===== src/rtl/counters_updown_multi.sv =====
// Multi-channel signed up/down event counters with saturate-or-wrap overflow handling
// and a snapshot-and-drain readout streamed one channel per valid/ready transfer.
module counters_updown_multi #(
  parameter int unsigned size_code = 8,
  parameter int unsigned num_ch    = 4,
  parameter int unsigned saturate  = 1,
  localparam int unsigned chw      = (num_ch > 1) ? $clog2(num_ch) : 1
) (
  input  logic                 clk,
  input  logic                 reset,
  input  logic                 enable,
  input  logic [num_ch-1:0]    bitin,
  input  logic [num_ch-1:0]    sign,
  input  logic                 clear,
  input  logic                 drain_start,
  output logic                 drain_busy,
  output logic                 out_valid,
  input  logic                 out_ready,
  output logic [size_code-1:0] out_data,
  output logic [chw-1:0]       out_ch,
  output logic                 out_ovf,
  output logic [num_ch-1:0]    overflow
);

  typedef enum logic {st_idle, st_drain} state_t;

  localparam logic [size_code-1:0] cmax     = {1'b0, {(size_code-1){1'b1}}};
  localparam logic [size_code-1:0] cmin     = {1'b1, {(size_code-1){1'b0}}};
  localparam logic [size_code-1:0] one      = size_code'(1);
  localparam logic [chw-1:0]       last_idx = chw'(num_ch - 1);
  localparam logic [chw-1:0]       idx_one  = chw'(1);

  state_t               state, state_nxt;
  logic [chw-1:0]       idx, idx_nxt;
  logic [size_code-1:0] cnt     [num_ch];
  logic [size_code-1:0] cnt_nxt [num_ch];
  logic [size_code-1:0] shadow  [num_ch];
  logic [num_ch-1:0]    ovf_nxt;
  logic [num_ch-1:0]    shadow_ovf;
  logic                 snap;

  // A snapshot needs IDLE and loses to clear; the step then lands on a zeroed base.
  assign snap = (state == st_idle) && drain_start && !clear;

  always_comb begin
    ovf_nxt = snap ? '0 : overflow;
    for (int unsigned i = 0; i < num_ch; i++) begin
      cnt_nxt[i] = snap ? '0 : cnt[i];
      if (enable && bitin[i]) begin
        if (!sign[i]) begin
          if (cnt_nxt[i] == cmax) begin
            ovf_nxt[i] = 1'b1;
            cnt_nxt[i] = (saturate != 0) ? cmax : cmin;
          end else begin
            cnt_nxt[i] = cnt_nxt[i] + one;
          end
        end else begin
          if (cnt_nxt[i] == cmin) begin
            ovf_nxt[i] = 1'b1;
            cnt_nxt[i] = (saturate != 0) ? cmin : cmax;
          end else begin
            cnt_nxt[i] = cnt_nxt[i] - one;
          end
        end
      end
    end
    if (clear) begin
      for (int unsigned i = 0; i < num_ch; i++) begin
        cnt_nxt[i] = '0;
      end
      ovf_nxt = '0;
    end
  end

  always_ff @(posedge clk or posedge reset) begin
    if (reset) begin
      for (int unsigned i = 0; i < num_ch; i++) begin
        cnt[i]    <= '0;
        shadow[i] <= '0;
      end
      overflow   <= '0;
      shadow_ovf <= '0;
    end else begin
      for (int unsigned i = 0; i < num_ch; i++) begin
        cnt[i] <= cnt_nxt[i];
        if (snap) begin
          shadow[i] <= cnt[i];
        end
      end
      overflow <= ovf_nxt;
      if (snap) begin
        shadow_ovf <= overflow;
      end
    end
  end

  always_ff @(posedge clk or posedge reset) begin
    if (reset) begin
      state <= st_idle;
      idx   <= '0;
    end else begin
      state <= state_nxt;
      idx   <= idx_nxt;
    end
  end

  always_comb begin
    state_nxt = state;
    idx_nxt   = idx;
    case (state)
      st_idle: begin
        if (snap) begin
          state_nxt = st_drain;
          idx_nxt   = '0;
        end
      end
      st_drain: begin
        if (out_ready) begin
          if (idx == last_idx) begin
            state_nxt = st_idle;
          end else begin
            idx_nxt = idx + idx_one;
          end
        end
      end
    endcase
  end

  assign drain_busy = (state == st_drain);
  assign out_valid  = (state == st_drain);
  assign out_ch     = idx;
  assign out_data   = shadow[idx];
  assign out_ovf    = shadow_ovf[idx];

endmodule

===== config.mk =====
export PLATFORM = asap7
export DESIGN_NAME = counters_updown_multi
export DESIGN_NICKNAME = d
export VERILOG_FILES = /design/src/rtl/counters_updown_multi.sv
export SDC_FILE = /design/constraint.sdc
export NUM_CORES = 1
export LEC_CHECK = 0
export BUFFER_PORTS_ARGS = -buffer_cell BUFx4_ASAP7_75t_R
export CAP_MARGIN = 20
export CELL_PAD_IN_SITES_DETAIL_PLACEMENT = 1
export CELL_PAD_IN_SITES_GLOBAL_PLACEMENT = 1
export CORE_MARGIN = 1
export CORE_UTILIZATION = 51
export CORNER = TC
export CTS_BUF_LIST = BUFx4_ASAP7_75t_R BUFx8_ASAP7_75t_R
export DETAILED_ROUTE_END_ITERATION = 8
export MAX_ROUTING_LAYER = M5
export PLACE_DENSITY = 0.85
export REMOVE_ABC_BUFFERS = 1
export SETUP_SLACK_MARGIN = 30.0
export SLEW_MARGIN = 15
export SYNTH_ARGS = -nofsm -noshare
export SYNTH_HDL_FRONTEND = slang
export SYNTH_SLANG_ARGS = --single-unit

===== constraint.sdc =====
# times in ps, capacitances in fF
create_clock -name clk -period 320 [get_ports clk]
set_clock_uncertainty 20 [all_clocks]
set_input_delay 48 -clock clk [delete_from_list [all_inputs] [get_ports clk]]
set_output_delay 48 -clock clk [all_outputs]
set_load 5 [all_outputs]

==> results of run 1 <==
==> per-stage QoR <==
stage | hold WS [ps] | worst slack (ps) | instances | utilization (%) | setup TNS (ps)
CTS | 3.010 | -24.81 | 834 | 61.39 | -185.9
global placement | 40.25 | 8.510 | 795 | 58.18 | 0
detailed placement | 41.22 | 5.771 | 795 | 58.18 | 0
floorplan | 22.61 | -128.4 | 623 | - | -4098
finish | 5.287 | -27.29 | 848 | 62.61 | -212.7
global route | 1.623 | -40.47 | 848 | 62.61 | -338.3
==> cells in the final DEF (no fill, tap or decap), types with 4 or more instances in the layout <==
master / count
OAI21x1: 24
AOI211x1: 9
NOR2x1: 14
OR2x2: 15
NAND2x1: 41
AND3x1: 34
TIEHIx1: 75
BUFx6f: 25
AND4x1: 10
AND2x2: 25
AOI21x1: 21
NAND2x2: 4
XNOR2x2: 16
OA211x2: 32
XOR2x2: 8
OR3x1: 22
BUFx4: 30
OR4x1: 12
DFFASRHQNx1: 75
BUFx4f: 6
OA21x2: 49
AOI221x1: 4
BUFx3: 64
OR5x1: 6
AO21x1: 40
AO32x1: 14
INVx1: 35
==> worst max-delay path by stage <==
stage                              to  slack [ps]
final                     out_data[7]         -27
after floorplan           overflow[2]        -128
after global routing      out_data[5]         -40
after detailed placement      cnt[20]           6
after global placement        cnt[20]           9
after CTS                 out_data[7]         -25
==> cell type report <==
| type | instances | area [um^2] |
|---|---|---|
| Multi-Input combinational cell | 434 | 47.44 |
| Clock buffer | 13 | 1.400 |
| Sequential cell | 75 | 28.43 |
| Tie cell | 75 | 3.281 |
| Tap cell | 92 | 2.683 |
| Fill cell | 1169 | 58.44 |
| Inverter | 40 | 1.866 |
| Timing Repair Buffer | 119 | 12.73 |
==> kinds of logic (layout without fill, tap and decap cells) <==
logic type | Yosys count | after routing | share of synthesized area, %
flops | 75 | 75 | 34.91
buf+inv | 97 | 172 | 7.734
xor+xnor | 24 | 24 | 4.726
other cells | 1 | 75 | 0.05371
simple gates | 196 | 197 | 22.38
compound gates | 213 | 213 | 30.20
==> state kept, by name (all words and copies together) (netlist names) <==
signal / flops
out_ch: 2
cnt: 32
overflow: 4
shadow_ovf: 4
shadow: 32
drain_busy: 1
==> worst reg2reg max path: stages (launching register included) <==
cell,delay [ps]
DFFASRHQNx1,66
BUFx3,25
BUFx6f,21
NAND2x2,24
OA211x2,44
AOI221x1,25
OR4x1,43
AOI21x1,14
==> power by group <==
| part | switching, uW | internal [uW] |
|---|---|---|
| registers | 75.1 | 352 |
| logic | 408 | 432 |
| clock network | 91.7 | 77.5 |
| total | 575 | 861 |
==> repair_timing <==
item | 4_1_cts | 5_1_grt
setup buffers | 19 | 13
resized for setup | 38 | 16
pin swaps | 26 | 23
hold buffers | 3 | 0
endpoints found under the setup margin | 50 | 39
hold endpoints to repair | 10 | 0
gates cloned | 4 | 1
==> metal layers <==
layer / global-route usage (%) / vias up / share of wire, %
M1: - / 2400 / -
M2: 28.58 / 3914 / 36
M3: 25.71 / 443 / 53
M4: 1.991 / 28 / 9.4
M5: 2.638 / 0 / 1.6
M6: - / 0 / 0
M7: - / - / 0
==> summary.log, run 1 <==
qor: worst_setup_path.crit_cells 5
qor: worst_setup_path.timing.critical_path.slowest_cell_delay 79 ps
qor: floorplanning.design.portCount 31
qor: worst_setup_path.critical_path.top_delay_family flip-flops
qor: sta.maxClockFrequency 2879 MHz
qor: worst_setup_path.timing.critical_path.fanout_max 8
qor: clock_tree.cts_root_buf BUFx4
qor: clock_tree.tritoncts_clock_tree done
qor: detailed_routing.drt.antenna.violating_nets 0
qor: floorplanning.floorplan.die.width 14.64 um
qor: power.cell_area_power_density 14680 nW/um^2
qor: detailed_routing.routed_wirelength 2142 um
qor: placement.port_buffers 30
qor: yosys.synth_top_cells_by_count DFFASRHQNx1 (75), OA21x2 (49), BUFx2 (44)
qor: sta.maxSlewViolCount 0
qor: outcome.violated_checks negative setup slack
qor: placement.gp_routability_congestion 0.6059
qor: detailed_routing.drc 0
qor: clock_tree.path_clk_slew 23 ps
qor: worst_setup_path.crit_buf_inv 2
qor: floorplanning.initial_utilization 52.12%
qor: global_route.first_global_vias 6235
qor: yosys.postSynthCellCount 606
qor: yosys.netlist_area_before_placement 81.44 um^2
qor: sta.timing_worst_slew_pin_value 133.5 ps
qor: global_route.grt_usage 15.83%
qor: worst_setup_path.r2r_start drain_busy
qor: detailed_routing.vias_per_cell 8.001
qor: detailed_routing.m4RoutedLength 202 um
qor: final_layout.final_design_area_no_fill 97.83 um^2
qor: worst_setup_path.critPathLaunchType flop
qor: worst_setup_path.reg2reg_setup_slack 21 ps
qor: sta.report.final.hold_viol_count 0
qor: floorplanning.num_rows 46
qor: yosys.avgSynthCellArea 0.1344 um^2
qor: worst_setup_path.r2r_cells 7
qor: global_route.overflow 0
qor: yosys.ys_dominant_reg_cell DFFASRHQNx1
qor: yosys.synth_cell_types 42
qor: yosys.synth.most_common_cell DFFASRHQNx1
qor: final_layout.antenna_cells 0
qor: yosys.synth.top_cell.area_share 34.91%
qor: worst_hold_path.worst_hold_stages 3
qor: detailed_routing.drt_iter0_markers 181
qor: clock_tree.cts_max_level 3
qor: worst_setup_path.timing.critical_path.arrival 279 ps
qor: clock_tree.clk_sink_count 75
qor: power.total_power_after_layout 1436 uW
qor: floorplanning.core-area 156.3 um^2
qor: clock_tree.cts_buffer_count 9
qor: global_route.grt_start_max_net_pins 67
qor: worst_setup_path.worstPathRequired 252 ps
qor: worst_setup_path.critPathLaunch out_ch[1]
qor: yosys.synth-seq-cells 75
qor: sta.finalSetupViolations 10
qor: clock_tree.insertion_delay_of_the_later_clocked_pin_in_the_worst_skew_pair 64 ps
qor: outcome.status finished, violations left
qor: final_layout.layout-drive-gt1-share 40.34%
qor: worst_setup_path.critical_path.endpoint_type output port
qor: worst_setup_path.cp_slowest_cell DFFASRHQNx1
qor: placement.detailedPlacementHpwl 1451 um
qor: detailed_routing.drt-wirelength-per-cell 2.526 um
qor: power.total_leakage_power 0.07636 uW
qor: yosys.top_area_cells_in_the_synthesized_netlist DFFASRHQNx1 (35%), OA21x2 (6.1%), NAND2x1 (4.6%), OA211x2 (4.6%), AO21x1 (4.5%)
qor: sta.final.min_clock_period 347.3 ps
qor: detailed_routing.wire_length_on_m2 778 um
qor: power.irDropWorstVdd 3.892 mV
qor: sta.timing.max_slew.rel_slack 58.29%
qor: detailed_routing.m3_wirelength 1127 um
qor: yosys.ys_warn_count 1
qor: placement.detailed_place.area 90.92 um^2
qor: worst_hold_path.hold_path.startpoint drain_start
qor: sta.rsz0062_at_grt yes
qor: final_layout.nets 768
qor: floorplanning.floorplan_die_area 214.2 um^2
qor: floorplanning.chipHeight 14.64 um
qor: global_route.global_route_wire_length_before_repair 3309 um
qor: worst_hold_path.holdCritPathClass input port to flop
qor: flow_run.drv.max_cap_violation_count 0
qor: worst_setup_path.ff_to_ff_end cnt[19]
qor: worst_setup_path.critPathKind flop to output port
qor: worst_hold_path.whs_endpoint overflow[3]
qor: final_layout.synthToLayoutAreaGrowth 20.12%
qor: yosys.ys_seq_area_share 34.91%
qor: sta.setup_ws -27.29 ps
qor: sta.post-route-period-util 108.5%
qor: clock_tree.clock_tree.buffer_depth 2
qor: detailed_routing.routed-via-count 6785
qor: yosys.yosys.area.top_type DFFASRHQNx1
qor: worst_setup_path.critical_path.cell_chain BUFx10 > NAND2x2 > OA211x2 > AO21x1 > BUFx6f
qor: yosys.synth-async-reset-ratio 100.0%
qor: detailed_routing.drtPass1Iterations 4
Power figures use the tool's default switching activity.
==> run 2: changes to the inputs <==
- CORE_MARGIN: 1 -> 2
- CTS_CLUSTER_DIAMETER: default -> 8
==> run 2 against run 1 <==
- the flow still finishes with violations (negative setup slack)
- sequential cell count unchanged
- via count increased by 1.5%
- routed wire length increased by 9.6%
- power increased by 2.2%
- non-clock buffer count increased by 21
- cell area increased by 2.2%
- first-iteration DRC count increased by 32%
- core utilization increased by 1.4 points
- sequential share of layout area decreased by 0.64 points
- critical endpoint is now out_data[6]
- largest cell class unchanged
==> summary.log, run 2 (synthesis results as in run 1) <==
qor: detailed_routing.drtPass1Iterations 4
qor: flow_run.drv.max_cap_violation_count 0
qor: global_route.grt_usage 12.32%
qor: worst_setup_path.setup.worst_path.end out_data[6]
qor: sta.rsz0062_at_grt yes
qor: detailed_routing.vias_per_cell 7.913
qor: worst_setup_path.reg2reg_setup_slack 11 ps
qor: floorplanning.chipHeight 16.64 um
qor: sta.post-route-period-util 106.0%
qor: final_layout.num-fill-cells 1168
qor: detailed_routing.drt.antenna.violating_nets 0
qor: clock_tree.cts_root_buf BUFx4
qor: worst_setup_path.critical_path.cell_chain BUFx6f > BUFx6f > NAND2x1 > OA211x2 > AO21x1 > BUFx6f
qor: floorplanning.initial_utilization 52.12%
qor: clock_tree.tritoncts_clock_tree done
qor: placement.detailedPlacementHpwl 1502 um
qor: worst_setup_path.ff_to_ff_end cnt[22]
qor: global_route.first_global_vias 6316
qor: detailed_routing.drt_iter0_markers 239
qor: worst_hold_path.holdCritPathClass input port to async pin
qor: sta.final.min_clock_period 339.2 ps
qor: sta.maxClockFrequency 2948 MHz
qor: floorplanning.floorplan_die_area 276.8 um^2
qor: final_layout.antenna_cells 0
qor: clock_tree.clock_tree.buffer_depth 2
qor: final_layout.final_common_cell BUFx3
qor: placement.port_buffers 30
qor: worst_setup_path.critPathKind flop to output port
qor: final_layout.layout.cells.most_common_list BUFx3 (80), DFFASRHQNx1 (75), TIEHIx1 (75), OA21x2 (49)
qor: detailed_routing.routed_wirelength 2347 um
qor: outcome.violated_checks negative setup slack
qor: worst_setup_path.r2r_cells 5
qor: worst_setup_path.critPathLaunch out_ch[1]
qor: detailed_routing.drt-wirelength-per-cell 2.698 um
qor: clock_tree.path_clk_slew 23 ps
qor: clock_tree.cts_max_level 3
qor: floorplanning.num_rows 46
qor: detailed_routing.drc 0
qor: worst_setup_path.cp_slowest_cell DFFASRHQNx1
qor: detailed_routing.routed-via-count 6884
qor: power.total_power_after_layout 1467 uW
qor: global_route.global_route_wire_length_before_repair 3425 um
qor: power.irDropWorstVdd 4.518 mV
qor: clock_tree.insertion_delay_of_the_later_clocked_pin_in_the_worst_skew_pair 64 ps
qor: sta.timing.max_slew.rel_slack 66.30%
qor: final_layout.top_regs cnt: 32 flops, shadow: 32 flops
qor: floorplanning.core-area 156.3 um^2
qor: power.total_leakage_power 0.08043 uW
qor: worst_setup_path.r2r_start cnt[18]
qor: power.cell_area_power_density 14670 nW/um^2
qor: worst_setup_path.timing.critical_path.slowest_cell_delay 62 ps
qor: final_layout.layout-drive-gt1-share 41.65%
qor: clock_tree.cts_buffer_count 9
qor: global_route.overflow 0
qor: sta.setup_ws -19.16 ps
qor: sta.maxSlewViolCount 0
qor: worst_setup_path.timing.critical_path.fanout_max 8
qor: outcome.status finished, violations left
qor: worst_setup_path.critPathLaunchType flop
qor: worst_setup_path.timing.critical_path.arrival 271 ps
qor: final_layout.synthToLayoutAreaGrowth 22.81%
qor: final_layout.nets 790
qor: sta.totalNegativeSetupSlack -131.8 ps
qor: sta.report.final.hold_viol_count 0
qor: floorplanning.design.portCount 31
qor: worst_setup_path.worst_path_most_repeated_cell BUFx6f
qor: sta.timing_worst_slew_pin_value 107.8 ps
qor: floorplanning.floorplan.die.width 16.64 um
qor: global_route.grt_start_max_net_pins 59
qor: placement.gp_routability_congestion 0.6143
qor: sta.finalSetupViolations 9
qor: worst_setup_path.worstPathRequired 252 ps
qor: clock_tree.clk_sink_count 75
qor: worst_setup_path.critical_path.endpoint_type output port
==> run 2: cell types whose count changed in the layout (fill, tap and decap cells not counted), sizes merged <==
| cell | delta |
|---|---|
| BUF | +21 |
| INV | +1 |
==> run 2: cell type report <==
cell class	instances	area (um^2)	share of cell area [%]
repair inverters	1	0.1166	0.1166
inverters	40	1.866	1.866
flip-flops and latches	75	28.43	28.43
tie cells	75	3.281	3.280
multi-input cells	434	47.47	47.46
repair buffers	140	14.77	14.77
well taps	92	2.683	2.682
clock buffers	13	1.400	1.399
==> run 2: worst min path at each step <==
stage	startpoint	endpoint	slack, ps	cells after the start
after detailed placement	shadow[13]	shadow[13]	38	1
after floorplan	clear	cnt[17]	23	1
final	reset	cnt[17]	5	3
after CTS	drain_start	overflow[3]	1	3
after global placement	shadow[13]	shadow[13]	38	1
after global routing	reset	cnt[15]	2	3
==> run 2: metal layers <==
metal	global-route usage (%)	vias to the layer above	wire (um)
M1	-	2444	-
M2	22.00	3923	838
M3	20.14	482	1238
M4	1.608	35	233
M5	1.817	0	36
M6	-	0	0
M7	-	-	0
==> run 2: what timing repair did <==
item | in CTS | in global routing
resized for setup | 38 | 24
hold buffers | 2 | 1
gates cloned | 3 | 2
setup buffers | 24 | 30
endpoints found under the hold margin | 18 | 1
pin swaps | 23 | 39
setup endpoints to repair | 37 | 45
==> run 2: worst max-delay path, delay by kind of cell (launching register included) <==
| kind | cells | cell delay [ps] |
|---|---|---|
| compound gates | 2 | 64 |
| simple gates | 1 | 9 |
| flops | 1 | 62 |
| buf+inv | 3 | 68 |
==> run 2: metrics by stage <==
stage / cell area, um^2 / util, % / hold WS (ps) / worst slack [ps] / cells
after CTS: 96.29 / 61.62 / 1.437 / -17.97 / 837
after global routing: 100.0 / 64.00 / 2.451 / -27.78 / 870
after floorplan: 80.15 / - / 22.61 / -128.4 / 623
after detailed placement: 90.86 / 58.15 / 38.23 / 3.604 / 795
after global placement: 90.86 / 58.15 / 38.34 / 8.025 / 795
final: 100.0 / 64.00 / 4.955 / -19.16 / 870
==> run 2: power breakdown <==
group / internal (uW) / switching [uW] / leakage (uW) / total (uW)
logic: 450 / 425 / 0.0664 / 875
clock network: 77.5 / 91.7 / 0.00167 / 169
registers: 352 / 71.5 / 0.0124 / 423
==> run 3: changes to the inputs <==
- CORE_MARGIN: 2 -> 1.2
==> run 3 against run 2 <==
- the flow still finishes with violations (negative setup slack)
- first-iteration DRC count shrank 20%
- core utilization up 1.1 points
- clock power up 8%
- highest routed layer unchanged
==> summary.log, run 3 (synthesis results as in run 1) <==
qor: worst_setup_path.r2r_start drain_busy
qor: power.total_power_after_layout 1509 uW
qor: worst_setup_path.crit_buf_inv 3
qor: sta.report.final.hold_viol_count 0
qor: worst_hold_path.worst_hold_stages 3
qor: detailed_routing.drtPass1Iterations 4
qor: worst_setup_path.timing.critical_path.arrival 268 ps
qor: worst_setup_path.critPathLaunchType flop
qor: clock_tree.cts_root_buf BUFx4
qor: clock_tree.insertion_delay_of_the_later_clocked_pin_in_the_worst_skew_pair 63 ps
qor: final_layout.layout-drive-gt1-share 42.89%
qor: final_layout.antenna_cells 0
qor: worst_setup_path.critical_path.endpoint_type output port
qor: final_layout.synthToLayoutAreaGrowth 24.97%
qor: clock_tree.path_clk_slew 24 ps
qor: worst_setup_path.critical_path.top_delay_family buffers and inverters
qor: floorplanning.design.portCount 31
qor: global_route.overflow 0
qor: sta.hold-worst-slack 5.112 ps
qor: global_route.global_route_wire_length_before_repair 3380 um
qor: worst_hold_path.holdCritPathClass input port to flop
qor: power.total_leakage_power 0.08420 uW
qor: power.switching_share 40.05%
qor: worst_hold_path.hold_path.startpoint drain_start
qor: power.irDropWorstVdd 4.771 mV
qor: clock_tree.tritoncts_clock_tree done
qor: final_layout.top_regs cnt: 32 flops, shadow: 32 flops
qor: placement.port_buffers 30
qor: worst_hold_path.whs_endpoint overflow[3]
qor: detailed_routing.drt-wirelength-per-cell 2.682 um
qor: floorplanning.floorplan_die_area 226.1 um^2
qor: sta.timing.max_slew.rel_slack 44.07%
qor: detailed_routing.vias_per_cell 7.973
qor: worst_setup_path.ff_to_ff_end overflow[2]
qor: clock_tree.cts_buffer_count 9
qor: sta.maxSlewViolCount 0
qor: worst_setup_path.timing.critical_path.slowest_cell_delay 61 ps
qor: worst_setup_path.crit_cells 6
qor: worst_setup_path.timing.critical_path.fanout_max 5
qor: sta.final.min_clock_period 336.2 ps
qor: sta.post-route-period-util 105.0%
qor: clock_tree.cts_max_level 3
qor: placement.gp_routability_congestion 0.6218
qor: detailed_routing.drt.antenna.violating_nets 0
qor: clock_tree.clock_tree.buffer_depth 2
qor: floorplanning.core-area 156.3 um^2
qor: worst_setup_path.cp_slowest_cell DFFASRHQNx1
qor: final_layout.nets 791
qor: final_layout.final_design_area_no_fill 101.8 um^2
qor: floorplanning.initial_utilization 52.12%
qor: worst_setup_path.reg2reg_setup_slack 12 ps
qor: worst_setup_path.worstPathRequired 252 ps
qor: clock_tree.clk_sink_count 75
qor: final_layout.layout.cells.most_common_list DFFASRHQNx1 (75), TIEHIx1 (75), BUFx3 (73), OA21x2 (49), AO21x1 (40)
qor: sta.finalSetupViolations 9
qor: outcome.status finished, violations left
qor: power.cell_area_power_density 14830 nW/um^2
qor: power.clock_power_share 12.0%
qor: global_route.grt_start_max_net_pins 76
qor: power.share_comb_of_total_power 59.8%
qor: outcome.violated_checks negative setup slack
qor: sta.maxClockFrequency 2975 MHz
qor: sta.timing_worst_slew_pin_value 179.0 ps
qor: worst_setup_path.r2r_cells 6
qor: floorplanning.num_rows 46
qor: placement.detailed_place.area 90.80 um^2
qor: floorplanning.chipHeight 15.04 um
qor: sta.setup_ws -16.16 ps
qor: worst_setup_path.critPathKind flop to output port
qor: worst_setup_path.worst_path_most_repeated_cell BUFx6f
qor: global_route.grt_usage 15.09%
qor: sta.totalNegativeSetupSlack -118.9 ps
qor: detailed_routing.drc 0
qor: sta.rsz0062_at_grt yes
qor: power.cellInternalPower 904.6 uW
qor: power.power.sequential.fraction 28.2%
qor: placement.detailedPlacementHpwl 1433 um
qor: power.switching_power_total 604.5 uW
qor: detailed_routing.routed_wirelength 2341 um
qor: global_route.first_global_vias 6157
qor: worst_setup_path.critical_path.cell_chain BUFx6f > BUFx12f > NAND2x1 > OA211x2 > AO21x1 > BUFx6f
qor: floorplanning.floorplan.die.width 15.04 um
qor: detailed_routing.drt_iter0_markers 191
qor: flow_run.drv.max_cap_violation_count 0
qor: detailed_routing.routed-via-count 6960
==> run 3: cell types whose count changed in the layout (fill, tap and decap cells not counted), sizes merged <==
cell,before,now
AND2,27,29
INV,41,43
BUF,153,152
==> run 3: layout make-up <==
cell class                 instances  area [um^2]
tap                               92        2.683
tie                               75        3.281
sequential                        75        28.43
clock inverter                     2       0.1312
inverter                          40        1.910
clock buffer                      13        1.473
fill                            1156        54.49
timing repair inverter             1      0.08748
multi-input combinational        436        47.92
timing repair buffer             139        15.86
==> run 3: how the worst max path moves through the flow <==
stage | slack (ps) | to | start
2_1_floorplan | -128 | overflow[2] | clear
3_5_place_dp | 7 | cnt[17] | cnt[20]
4_1_cts | -15 | out_data[6] | out_ch[1]
5_1_grt | -27 | out_data[7] | out_ch[1]
3_3_place_gp | 10 | cnt[17] | cnt[20]
6_report | -16 | out_data[6] | out_ch[1]
==> run 3: routing by layer <==
metal	share of wire [%]	wire, um	global-route usage, %
M7	0	0	-
M6	0	0	-
M5	1.5	34	2.385
M4	11	254	2.045
M3	52	1228	23.60
M2	35	824	28.24
==> run 3: metrics by stage <==
stage,setup WS [ps],cells,utilization (%)
global placement,10.22,795,58.11
finish,-16.16,873,65.13
detailed placement,6.512,795,58.11
CTS,-15.25,841,61.95
global route,-27.36,873,65.13
floorplan,-128.4,623,-
==> run 3: tightest hold or removal path, delay by kind of cell <==
family / cells / cell delay (ps)
buffers and inverters: 1 / 23
AOI/OAI and AO/OA: 2 / 33
==> run 3: repair_timing <==
item	in CTS	in global routing
pin swaps	33	29
cloned	7	4
setup buffers	23	27
hold endpoints to repair	1	4
endpoints found under the setup margin	44	46
gates resized for setup	45	46
hold buffers	1	1
==> run 3: power groups by stage <==
stage | registers [uW] | logic (uW) | clock network (uW)
global route | 429 | 930 | 191
finish | 425 | 902 | 182
global placement | 427 | 701 | 0
floorplan | 444 | 498 | 0
detailed placement | 428 | 714 | 0
CTS | 420 | 830 | 181
